--- src/rtl/ps2_frame_receiver.sv ---
`default_nettype none
// =============================================================================
// ps2_frame_receiver : receives PS/2 device-to-host frames and strobes out bytes
// Revision 1.0
// =============================================================================
module ps2_frame_receiver #(
  parameter int SYNC_STAGES    = 2,
  parameter int TIMEOUT_CYCLES = 5000
) (
  input  logic       system_clk,
  input  logic       reset,
  input  logic       PS2_clk,
  input  logic       PS2_data,
  output logic [7:0] out,
  output logic       valid,
  output logic       parity_err,
  output logic       frame_err,
  output logic       busy,
  output logic [7:0] err_count
);

  localparam int TMO_W = (TIMEOUT_CYCLES > 2) ? $clog2(TIMEOUT_CYCLES) : 1;
  localparam logic [TMO_W-1:0] TMO_LAST = TMO_W'(TIMEOUT_CYCLES - 1);

  typedef enum logic [1:0] {
    S_IDLE   = 2'd0,
    S_DATA   = 2'd1,
    S_PARITY = 2'd2,
    S_STOP   = 2'd3
  } state_t;

  logic [SYNC_STAGES-1:0] clk_sync_q, clk_sync_d;
  logic [SYNC_STAGES-1:0] data_sync_q, data_sync_d;
  logic                   clk_prev_q, clk_prev_d;
  state_t                 state_q, state_d;
  logic [7:0]             shreg_q, shreg_d;
  logic [2:0]             bit_cnt_q, bit_cnt_d;
  logic [TMO_W-1:0]       tmo_cnt_q, tmo_cnt_d;
  logic                   par_ok_q, par_ok_d;
  logic [7:0]             out_q, out_d;
  logic                   valid_q, valid_d;
  logic                   parity_err_q, parity_err_d;
  logic                   frame_err_q, frame_err_d;
  logic                   busy_q, busy_d;
  logic [7:0]             err_count_q, err_count_d;

  logic clk_s, data_s, fall;

  always_comb begin
    clk_sync_d   = {clk_sync_q[SYNC_STAGES-2:0], PS2_clk};
    data_sync_d  = {data_sync_q[SYNC_STAGES-2:0], PS2_data};
    clk_s        = clk_sync_q[SYNC_STAGES-1];
    data_s       = data_sync_q[SYNC_STAGES-1];
    clk_prev_d   = clk_s;
    fall         = clk_prev_q & ~clk_s;

    state_d      = state_q;
    shreg_d      = shreg_q;
    bit_cnt_d    = bit_cnt_q;
    par_ok_d     = par_ok_q;
    out_d        = out_q;
    valid_d      = 1'b0;
    parity_err_d = 1'b0;
    frame_err_d  = 1'b0;
    tmo_cnt_d    = (state_q == S_IDLE || fall) ? '0 : tmo_cnt_q + TMO_W'(1);

    case (state_q)
      S_IDLE: begin
        // A fall with data high is a glitch start and is silently ignored
        if (fall && !data_s) begin
          state_d   = S_DATA;
          bit_cnt_d = 3'd0;
        end
      end
      S_DATA: begin
        if (fall) begin
          shreg_d   = {data_s, shreg_q[7:1]};
          bit_cnt_d = bit_cnt_q + 3'd1;
          if (bit_cnt_q == 3'd7) state_d = S_PARITY;
        end
      end
      S_PARITY: begin
        if (fall) begin
          par_ok_d = ^{shreg_q, data_s};
          state_d  = S_STOP;
        end
      end
      S_STOP: begin
        if (fall) begin
          state_d      = S_IDLE;
          parity_err_d = ~par_ok_q;
          frame_err_d  = ~data_s;
          if (data_s && par_ok_q) begin
            out_d   = shreg_q;
            valid_d = 1'b1;
          end
        end
      end
      default: state_d = S_IDLE;
    endcase

    // Inter-edge timeout abandons the partial frame
    if (state_q != S_IDLE && !fall && tmo_cnt_q == TMO_LAST) begin
      frame_err_d = 1'b1;
      state_d     = S_IDLE;
      shreg_d     = 8'h00;
    end

    busy_d      = (state_d != S_IDLE);
    err_count_d = ((parity_err_q || frame_err_q) && err_count_q != 8'hFF)
                  ? err_count_q + 8'd1 : err_count_q;
  end

  always_ff @(posedge system_clk or posedge reset) begin
    if (reset) begin
      clk_sync_q   <= '1;
      data_sync_q  <= '1;
      clk_prev_q   <= 1'b1;
      state_q      <= S_IDLE;
      shreg_q      <= 8'h00;
      bit_cnt_q    <= 3'd0;
      tmo_cnt_q    <= '0;
      par_ok_q     <= 1'b0;
      out_q        <= 8'h00;
      valid_q      <= 1'b0;
      parity_err_q <= 1'b0;
      frame_err_q  <= 1'b0;
      busy_q       <= 1'b0;
      err_count_q  <= 8'h00;
    end else begin
      clk_sync_q   <= clk_sync_d;
      data_sync_q  <= data_sync_d;
      clk_prev_q   <= clk_prev_d;
      state_q      <= state_d;
      shreg_q      <= shreg_d;
      bit_cnt_q    <= bit_cnt_d;
      tmo_cnt_q    <= tmo_cnt_d;
      par_ok_q     <= par_ok_d;
      out_q        <= out_d;
      valid_q      <= valid_d;
      parity_err_q <= parity_err_d;
      frame_err_q  <= frame_err_d;
      busy_q       <= busy_d;
      err_count_q  <= err_count_d;
    end
  end

  assign out        = out_q;
  assign valid      = valid_q;
  assign parity_err = parity_err_q;
  assign frame_err  = frame_err_q;
  assign busy       = busy_q;
  assign err_count  = err_count_q;

endmodule
`default_nettype wire

--- config.mk ---
export PLATFORM = asap7
export DESIGN_NAME = ps2_frame_receiver
export DESIGN_NICKNAME = d
export VERILOG_FILES = /design/src/rtl/ps2_frame_receiver.sv
export SDC_FILE = /design/constraint.sdc
export NUM_CORES = 1
export LEC_CHECK = 0
export ABC_AREA = 1
export BUFFER_PORTS_ARGS = -buffer_cell BUFx2_ASAP7_75t_R
export CELL_PAD_IN_SITES_DETAIL_PLACEMENT = 1
export CELL_PAD_IN_SITES_GLOBAL_PLACEMENT = 2
export CORE_ASPECT_RATIO = 0.7
export CORE_MARGIN = 1
export CORE_UTILIZATION = 46
export CORNER = TC
export CTS_BUF_LIST = BUFx2_ASAP7_75t_R
export DETAILED_ROUTE_END_ITERATION = 12
export PLACE_DENSITY_LB_ADDON = 0.1
export SYNTH_ARGS = -nofsm -noshare
export SYNTH_HDL_FRONTEND = slang
export SYNTH_SLANG_ARGS = --single-unit
export TNS_END_PERCENT = 10
--- constraint.sdc ---
# times in ps, capacitances in fF
create_clock -name system_clk -period 530 [get_ports system_clk]
set_input_delay 132.5 -clock system_clk [delete_from_list [all_inputs] [get_ports system_clk]]
set_output_delay 132.5 -clock system_clk [all_outputs]
set_load 2 [all_outputs]
# Word level (Yosys, flattened, before mapping)
# Index checks and enable logic that the tools add are counted.
# totals
regBits,52
output_inout_bits,20
# classes
add_sub_neg,3
n_eq_ne,8
n_mux,22
bitwise,4
n_reduce_logical,20
# ops
operator,n
$mux 8,3
$add 13x1->13 const B,1
$eq 13x13->1 const B,1
$mux 13,1
$mux 2,6
$reduce_bool 2->1,5
$reduce_xor 9->1,1
$add 8x1->8 const B,1
$mux 1,8
$ne 8x8->1 const B,1
$pmux 2 s4,1
$mux 3,2
$pmux 3 s2,1
$reduce_and 3->1,2
$logic_and 1x1->1,5
$eq 2x2->1 const B,2
$reduce_and 2->1,2
$add 3x1->3 const B,1
$eq 3x3->1 const B,1
$not 1->1,3
$eq 2x1->1 const B,1
$logic_not 1->1,2
$logic_not 2->1,1
$logic_or 1x1->1,2
other kinds (3),3

# Logic depth before layout (Yosys ltp)
# Gate-level depths: netlist (run 1).
# depth
ltp_word,7
ltp_mapped,9

# Worst setup path after synthesis (run 1)
# No wires, ideal clock.
# synth_timing
kind,reg-to-reg
startpoint,"reg err_count_q[1], in the netlist err_count[1]"
endpoint,"reg err_count_q[2], in the netlist err_count[2]"
setup_time_ps,28.6
arrival_ps,225.8
required_time_ps,501.4
slack_ps,275.6
path_stages_with_launch,10
path_buffers,1
period_less_slack_ps,254.4
cell_sequence,DFFASRHQNx1 > NOR2x2 > NAND2x2 > NOR2x1 > NAND2x1 > INVx1 > AOI21x1 > BUFx6f > NAND2x1 > OAI21x1
# synth_between
elab_chain_cells,2
word_cells_on_any_way,3
cone_classes,add/sub: 1; eq/ne: 1; reduce/logical: 1
# synth_rtl
item,line,rtl
"start, declared",45,"logic [7:0] err_count_q, err_count_d;"
"start signal, assigned",144,err_count_q <= err_count_d;
"parallel branches: the longest is 2 deep, another holds $add 8x1->8",-,
# Parallel ways; which one is timed is not known.
# A chain may end at the register's enable or synchronous reset.

# Worst setup path in the final report (run 1)
# layout_timing
startpoint,"reg err_count_q[0], in the netlist err_count[0]"
endpoint,out err_count[0]
# layout_rtl
item,line,rtl
"end, declared",19,output logic [7:0] err_count
# No word-level cell between the ends.

==> flow_summary.yaml, run 1 <==
synthesis:
  synth_area_leaders: "DFFASRHQNx1 48%, NAND2x1 6.0%, INVx1 5.5%"
  synthFlopType: "DFFASRHQNx1"
  synth_seq_area_share_pct: 48.10
  synth_seq_cells: 52
  yosys.area.top_type_share_pct: 48.10
  synth_area_sq_um: 40.98
  ys_types: 32
  async_flop_share_pct: 100.0
  yosys.area.top_type: "DFFASRHQNx1"
  syn_inst: 278
  synth_area_per_cell_sq_um: 0.1474
  synth_common_cells: "52 x DFFASRHQNx1, 52 x INVx1, 28 x NAND2x1"
  yosys_warnings: 1
floorplan:
  rows: 28
  die_y_um: 9.897
  core_sq_um: 84.91
  design.portCount: 24
  die_area_sq_um: 131.4
  start_util_pct: 48.27
  die_x_um: 13.28
clock_network:
  clock-sinks: 52
  cts_buffer_depth: 2
  cts-root-buf: "BUFx2"
  htreeDepth: 2
  clk_pin_slew_ps: 43
  cts_buffers: 5
  clk_latency_ps: 57
  post-cts-setup-buffers: 0
  ctsHoldBuffers: 0
  cts_resized: 0
  cts_tree: "done"
detailed_routing:
  wl_per_cell_um: 1.467
  ant_nets: 0
  drc: 0
  drtPass1Iterations: 2
  wirelength_um: 600
  vias: 2352
  drt_iter0_markers: 28
  via_per_inst: 5.751
setup_path:
  critPathCaptureType: "output port"
  critical_path.startpoint_type: "register"
  worstPathMaxFanout: 3
  cp_cell_sequence: "INVx1 > BUFx2"
  critPathMaxStageDelay_ps: 82
  crit_slowest_cell: "DFFASRHQNx1"
  crit_type: "reg2out"
  required_ps: 398
  critPathArrivalTime_ps: 192
layout:
  final_net_count: 358
  layout-drive-gt1-share_pct: 28.33
  final_cell_area_sq_um: 45.90
  multi_input_area_sq_um: 17.58
  nFillCells: 594
  diodes: 0
  final_util_pct: 54.05
  layoutNonFillerInstCount: 409
  area_growth_pct: 11.99
  register_area_sq_um: 19.71
grt:
  grt_overflow: 0
  grt_max_degree: 28
  grtUsageTotal_pct: 5.877
  grt_pass1_wl_mm: 1.018
  grt_pass1_vias: 2237
status:
  status: "finished clean"
sta:
  fin_crit_sh_pct: 61.19
  hold_ws_ps: 45.03
  final_max_slew_viol_count: 0
  fin_ws_ps: 205.7
  max_freq_mhz: 3083
  max-slew-margin-rel_pct: 60.53
  rsz0062_at_grt: "no"
  post-route-min-period_ps: 324.3
  tightest_slew_ps: 126.3
  fin_tns_setup_ps: 0
  skew_ps: 5.458
  setup_viol: 0
  hold_viol_final: 0
pwr:
  ir_worst_vdd_mv: 2.872
  p_leak_nw: 31.12
  power_density_nw_per_um2: 7469
  power_mw: 0.3428
flow_run:
  drv_cap: 0
worst_hold_path:
  hold_class: "reg2reg"
placed_design:
  post-place-ws_ps: 236.2
  portBuffers: 23
  dp_hpwl_um: 453.4
  placed_cells: 403
  dpl_cell_area_sq_um: 45.46
  gp_congestion: 0.5106
## final cells by class
class | count | area share, %
Clock buffer | 5 | 0.7942
Clock inverter | 1 | 0.1588
Inverter | 55 | 5.432
Multi-Input combinational cell | 164 | 38.31
Sequential cell | 52 | 42.95
Tap cell | 56 | 3.558
Tie cell | 52 | 4.956
Timing Repair Buffer | 24 | 3.844
## path summary, 6_finish.rpt
| path | to | from | cells past startpoint | slack (ps) |
|---|---|---|---|---|
| max | err_count[0] | err_count[0]$_DFFE_PP0P_ | 2 | 206 |
| min | data_sync_q[1]$_DFF_PP1_ | data_sync_q[0]$_DFF_PP1_ | 1 | 45 |
| max reg2reg | err_count[0]$_DFFE_PP0P_ | err_count[1]$_DFFE_PP0P_ | 7 | 237 |
| min reg2reg | data_sync_q[1]$_DFF_PP1_ | data_sync_q[0]$_DFF_PP1_ | 1 | 45 |
| max in group asynchronous | tmo_cnt_q[3]$_DFF_PP0_ | reset | 3 | 334 |
| min in group asynchronous | valid$_DFF_PP0_ | reset | 2 | 91 |
## state kept, by name (all words and copies together), names as in the netlist
register     count
bit_cnt_q        3
busy             1
clk_prev_q       1
clk_sync_q       2
data_sync_q      2
err_count        8
frame_err        1
out              8
par_ok_q         1
parity_err       1
shreg_q          8
state_q          2
tmo_cnt_q       13
valid            1
## worst max-delay path: cells and delay by family (launching register included)
kind,cells,cell delay (ps)
DFF,1,82
buffers and inverters,2,54
## kinds of logic after synthesis
kind of cell / Yosys count / synth area share (%)
flip-flops: 52 / 48.10
AO/OA/AOI/OAI: 52 / 13.48
other: 1 / 0.1067
XOR/XNOR: 14 / 5.550
buffers and inverters: 61 / 8.894
AND/OR/NAND/NOR: 98 / 23.87
## placed cells by master (no fill, tap or decap), types with 10 or more instances in the layout
master and instances:
DFFASRHQNx1 52, TIEHIx1 52, INVx1 51, NAND2x1 28, BUFx2 28, NOR2x1 25
OA21x2 17, NOR2x2 14, AND3x1 12, AOI21x1 11, XOR2x2 10
## where the power goes
group	leakage [nW]	switching, mW	internal, mW
combinational	22.8	0.0818	0.0787
clock	0.418	0.0346	0.0106
sequential	7.94	0.0244	0.113
total	31.1	0.141	0.202
## per-layer routing
metal  wire length, um  global-route usage (%)  vias up
M1                   -                       -      944
M2                 294                   14.93     1341
M3                 269                   10.76       51
M4                  25                   1.773       16
M5                  11                   1.465        0
M6                   0                       0        0
M7                   0                       0        -
No activity file was read; power rests on OpenSTA's default activity.
==> run 2: changes to the inputs <==
- CORE_UTILIZATION: 46 -> 43
- clock period: 530 -> 315 ps (I/O delays scaled with it)
==> run 2 against run 1 <==
Power increased by 72%. Clock skew is 1.2 ps higher. Core utilization shrank 3.0 points. Global-route usage about the same. Via count about the same. Critical path depth is 5 higher. Sequential power grew 66%. Highest routed layer unchanged. Count of clock-buffer cells in the layout increased by 1. Clock power rose by 85%. Wire length up 1.7%. Sequential share of layout area shrank 0.47 points. Sequential cell count unchanged.
==> flow_summary.yaml, run 2 (synthesis gave the netlist of run 1 again) <==
worst_hold_path:
  min_from: "PS2_clk"
  worstHoldPathCells: 1
  hold_class: "in2reg"
  holdPathEnd: "clk_sync_q[0]$_DFF_PP1_"
layout:
  layoutNonFillerInstCount: 416
  diodes: 0
  multi_input_area_sq_um: 17.58
  top_register: "tmo_cnt_q"
  final_net_count: 361
  nFillCells: 634
  area_growth_pct: 13.23
  largest_register_ffs: 13
  register_area_sq_um: 19.71
  final_util_pct: 51.05
  final_cell_mix: "52 x DFFASRHQNx1, 52 x TIEHIx1, 51 x INVx1"
  layout-drive-gt1-share_pct: 29.33
grt:
  grt_max_degree: 31
  grt_overflow: 0
  grt_pass1_vias: 2239
  grtUsageTotal_pct: 5.922
  grt_pass1_wl_mm: 1.043
floorplan:
  die_x_um: 13.67
  design.portCount: 24
  die_area_sq_um: 139.0
  die_y_um: 10.17
  start_util_pct: 45.08
  core_sq_um: 90.91
  rows: 29
setup_path:
  cp_top_family: "simple AND/OR/NAND/NOR gates"
  r2r_slack_ps: 31
  critPathMaxStageDelay_ps: 80
  regToRegStartpoint: "err_count[0]$_DFFE_PP0P_"
  required_ps: 359
  crit_slowest_cell: "DFFASRHQNx1"
  cp_cell_sequence: "NOR2x2 > NAND2x2 > NOR2x1 > NAND2x1 > INVx1 > AOI21x1 > XOR2x1"
  r2r-end: "err_count[0]$_DFFE_PP0P_"
  crit_cells: 7
  worst_r2r_path_depth: 7
  worstPathMaxFanout: 10
  crit_buf_inv: 1
  critPathArrivalTime_ps: 329
  critPathCaptureType: "register"
  critical_path.startpoint_type: "register"
  crit_type: "reg2reg"
detailed_routing:
  vias: 2354
  wl_per_cell_um: 1.466
  drt-m2-wl_um: 279
  drtPass1Iterations: 3
  m3_length_um: 277
  m4WireLength_um: 43
  drc: 0
  via_per_inst: 5.659
  wirelength_um: 610
  drt_iter0_markers: 4
  ant_nets: 0
clock_network:
  cts_buffer_depth: 2
  htreeDepth: 2
  clk_pin_slew_ps: 47
  cts-root-buf: "BUFx2"
  cts_buffers: 5
  cts_tree: "done"
  post-cts-setup-buffers: 0
  clk_latency_ps: 59
  cts_resized: 0
  clock-sinks: 52
  ctsHoldBuffers: 0
flow_run:
  drv_cap: 0
sta:
  max-slew-margin-rel_pct: 64.60
  post-route-min-period_ps: 284.4
  max_freq_mhz: 3516
  hold_viol_final: 0
  tightest_slew_ps: 113.3
  fin_tns_setup_ps: 0
  fin_crit_sh_pct: 90.29
  skew_ps: 6.698
  setup_viol: 0
  hold_ws_ps: 12.43
  final_max_slew_viol_count: 0
  rsz0062_at_grt: "no"
pwr:
  ir_worst_vdd_mv: 3.077
  power_mw: 0.5894
  p_leak_nw: 31.93
  power_density_nw_per_um2: 12700
placed_design:
  portBuffers: 23
  placed_cells: 408
  gp_congestion: 0.5067
  dp_hpwl_um: 451.2
status:
  status: "finished clean"
[run 2: metal layers]
layer  track usage (%)  part of all wire [%]
M2               14.58                    46
M4               2.285                   7.0
M7                   0                     0
M5               1.498                   1.5
M3               10.76                    45
M6                   0                     0
[run 2: worst max-delay path by stage]
stage | from | slack (ps) | endpoint
global route | err_count[0]$_DFFE_PP0P_ | 20 | err_count[0]$_DFFE_PP0P_
CTS | err_count[0]$_DFFE_PP0P_ | 29 | err_count[0]$_DFFE_PP0P_
global placement | err_count[0]$_DFFE_PP0P_ | 35 | err_count[0]$_DFFE_PP0P_
floorplan | reset | 30 | clk_prev_q$_DFF_PP1_
detailed placement | err_count[0]$_DFFE_PP0P_ | 31 | err_count[0]$_DFFE_PP0P_
finish | err_count[0]$_DFFE_PP0P_ | 31 | err_count[0]$_DFFE_PP0P_
[run 2: area by class of cell]
cell class	instances	area share (%)
clock buffer	6	0.9425
sequential	52	42.48
timing repair buffer	27	4.493
clock inverter	2	0.2828
tap	58	3.644
multi-input combinational	164	37.89
tie	52	4.901
inverter	55	5.372
[run 2: worst reg2reg max path: stages (launching register included)]
cell	delay [ps]
DFFASRHQNx1	80
NOR2x2	26
NAND2x2	19
NOR2x1	17
NAND2x1	24
INVx1	14
AOI21x1	53
XOR2x1	37
[run 2: metrics by stage]
| stage | area [sq um] | worst slack [ps] |
|---|---|---|
| after global placement | 45.84 | 35.16 |
| after global routing | 46.41 | 19.60 |
| after detailed placement | 45.84 | 30.65 |
| after CTS | 46.41 | 29.18 |
| after floorplan | 43.22 | 29.58 |
| final | 46.41 | 30.57 |
[run 2: where the power goes]
| group | internal [mW] | switching [mW] |
|---|---|---|
| Clock | 0.0216 | 0.0619 |
| Sequential | 0.189 | 0.0376 |
| Combinational | 0.136 | 0.143 |
| Total | 0.347 | 0.242 |
==> run 3: changes to the inputs <==
- CORE_ASPECT_RATIO: 0.7 -> default
==> run 3 against run 2 <==
Hold slack lost 0.89 ps. Global-route usage about the same. Die area shrank 0.45%. Power up 0.13%. Count of clock-buffer cells in the layout stayed put. Sequential cell count unchanged. Critical path type unchanged.
==> flow_summary.yaml, run 3 (synthesis gave the netlist of run 1 again) <==
grt:
  grt_pass1_wl_mm: 1.081
  grt_pass1_vias: 2374
  grt_max_degree: 33
  grtUsageTotal_pct: 5.940
  grt_overflow: 0
placed_design:
  dpl_cell_area_sq_um: 46.10
  dp_hpwl_um: 463.4
  portBuffers: 23
  gp_congestion: 0.5188
  post-place-ws_ps: 29.52
detailed_routing:
  drt-m2-wl_um: 268
  top_layer_used: "M5"
  drtPass1Iterations: 2
  drc: 0
  m4WireLength_um: 36
  via_per_inst: 5.412
  m3_length_um: 297
  vias: 2311
  wirelength_um: 614
  wl_per_cell_um: 1.438
  drt_iter0_markers: 29
  ant_nets: 0
setup_path:
  crit_type: "reg2reg"
  worstPathMaxFanout: 10
  required_ps: 353
  critical_path.startpoint_type: "register"
  crit_top_cell: "NAND2x1"
  critPathArrivalTime_ps: 327
  critPathMaxStageDelay_ps: 80
  crit_slowest_cell: "DFFASRHQNx1"
  cp_cell_sequence: "NOR2x2 > NAND2x2 > NOR2x1 > NAND2x1 > INVx1 > AOI21x1 > NAND2x1 > OAI21x1"
  critPathCaptureType: "register"
floorplan:
  start_util_pct: 44.62
  die_x_um: 11.76
  die_y_um: 11.76
  core_sq_um: 91.85
  design.portCount: 24
  die_area_sq_um: 138.3
  rows: 35
clock_network:
  cts_buffer_depth: 2
  cts_buffers: 5
  ctsHoldBuffers: 0
  clock-sinks: 52
  cts_tree: "done"
  htreeDepth: 2
  clk_latency_ps: 59
  cts-root-buf: "BUFx2"
  post-cts-setup-buffers: 0
  cts_resized: 0
  clk_pin_slew_ps: 48
layout:
  largest_register_ffs: 13
  diodes: 0
  final_cell_mix: "52 x DFFASRHQNx1, 52 x TIEHIx1, 51 x INVx1"
  area_growth_pct: 13.91
  layout-drive-gt1-share_pct: 29.13
  top_register: "tmo_cnt_q"
  final_net_count: 360
  final_cell_area_sq_um: 46.69
  nFillCells: 639
sta:
  final_max_slew_viol_count: 0
  fin_crit_sh_pct: 91.91
  hold_ws_ps: 11.54
  fin_ws_ps: 25.50
  fin_tns_setup_ps: 0
  max_freq_mhz: 3454
  max-slew-margin-rel_pct: 65.99
  setup_viol: 0
  rsz0062_at_grt: "no"
  post-route-min-period_ps: 289.5
  skew_ps: 7.924
  hold_viol_final: 0
  tightest_slew_ps: 108.8
pwr:
  power.share.clock_pct: 14.1
  combPwrFrac_pct: 47.4
  switchingPower_mw: 0.2425
  power_density_nw_per_um2: 12640
  p_sw_share_pct: 41.09
  ir_worst_vdd_mv: 3.382
  p_leak_nw: 31.74
  p_int_mw: 0.3476
  seq_power_share_pct: 38.5
  power_mw: 0.5902
flow_run:
  drv_cap: 0
status:
  status: "finished clean"
worst_hold_path:
  hold_class: "in2reg"
[run 3: cell types whose count changed in the layout (fill, tap and decap cells not counted), sizes merged]
| cell | delta |
|---|---|
| BUF | -1 |
[run 3: final timing paths]
kind | startpoint | endpoint | depth (start not counted) | slack, ps
max in group asynchronous | reset | out[6]$_DFFE_PP0P_ | 3 | 200
setup reg to reg | err_count[0]$_DFFE_PP0P_ | err_count[1]$_DFFE_PP0P_ | 8 | 25
min in group asynchronous | reset | parity_err$_DFF_PP0_ | 2 | 32
hold / removal | PS2_clk | clk_sync_q[0]$_DFF_PP1_ | 1 | 12
hold reg to reg | data_sync_q[0]$_DFF_PP1_ | data_sync_q[1]$_DFF_PP1_ | 1 | 45
setup / recovery | err_count[0]$_DFFE_PP0P_ | err_count[1]$_DFFE_PP0P_ | 8 | 25
[run 3: layer usage]
layer  up-vias  GRT usage, %
M4          13         1.754
M7           -             0
M3          51         12.01
M1         948             -
M2        1299         13.87
M5           0         1.392
M6           0             0
[run 3: power groups by stage]
stage	sequential (mW)	combinational [mW]	clock (mW)
2_1_floorplan	0.232	0.251	0
3_3_place_gp	0.232	0.279	0
3_5_place_dp	0.234	0.281	0
4_1_cts	0.228	0.283	0.0860
5_1_grt	0.231	0.296	0.0919
6_report	0.227	0.280	0.0832
[run 3: layout make-up]
type / count / area, sq um / area share (%)
clock buffers: 6 / 0.4374 / 0.9369
clock inverters: 2 / 0.1458 / 0.3123
inverters: 55 / 2.493 / 5.340
multi-input cells: 164 / 17.58 / 37.66
flip-flops and latches: 52 / 19.71 / 42.22
well taps: 70 / 2.041 / 4.372
tie cells: 52 / 2.274 / 4.872
repair buffers: 26 / 1.997 / 4.279
[run 3: worst max-delay path, delay by kind of cell (launching register included)]
family | cells | cell delay, ps
DFF | 1 | 80
buffers and inverters | 1 | 13
and+or+nand+nor | 5 | 108
AOI/OAI and AO/OA | 2 | 65
[run 3: through the flow]
stage | util [%] | std cells
floorplan | - | 329
global placement | 50.19 | 419
detailed placement | 50.19 | 419
CTS | 50.83 | 427
global route | 50.83 | 427
finish | 50.83 | 427
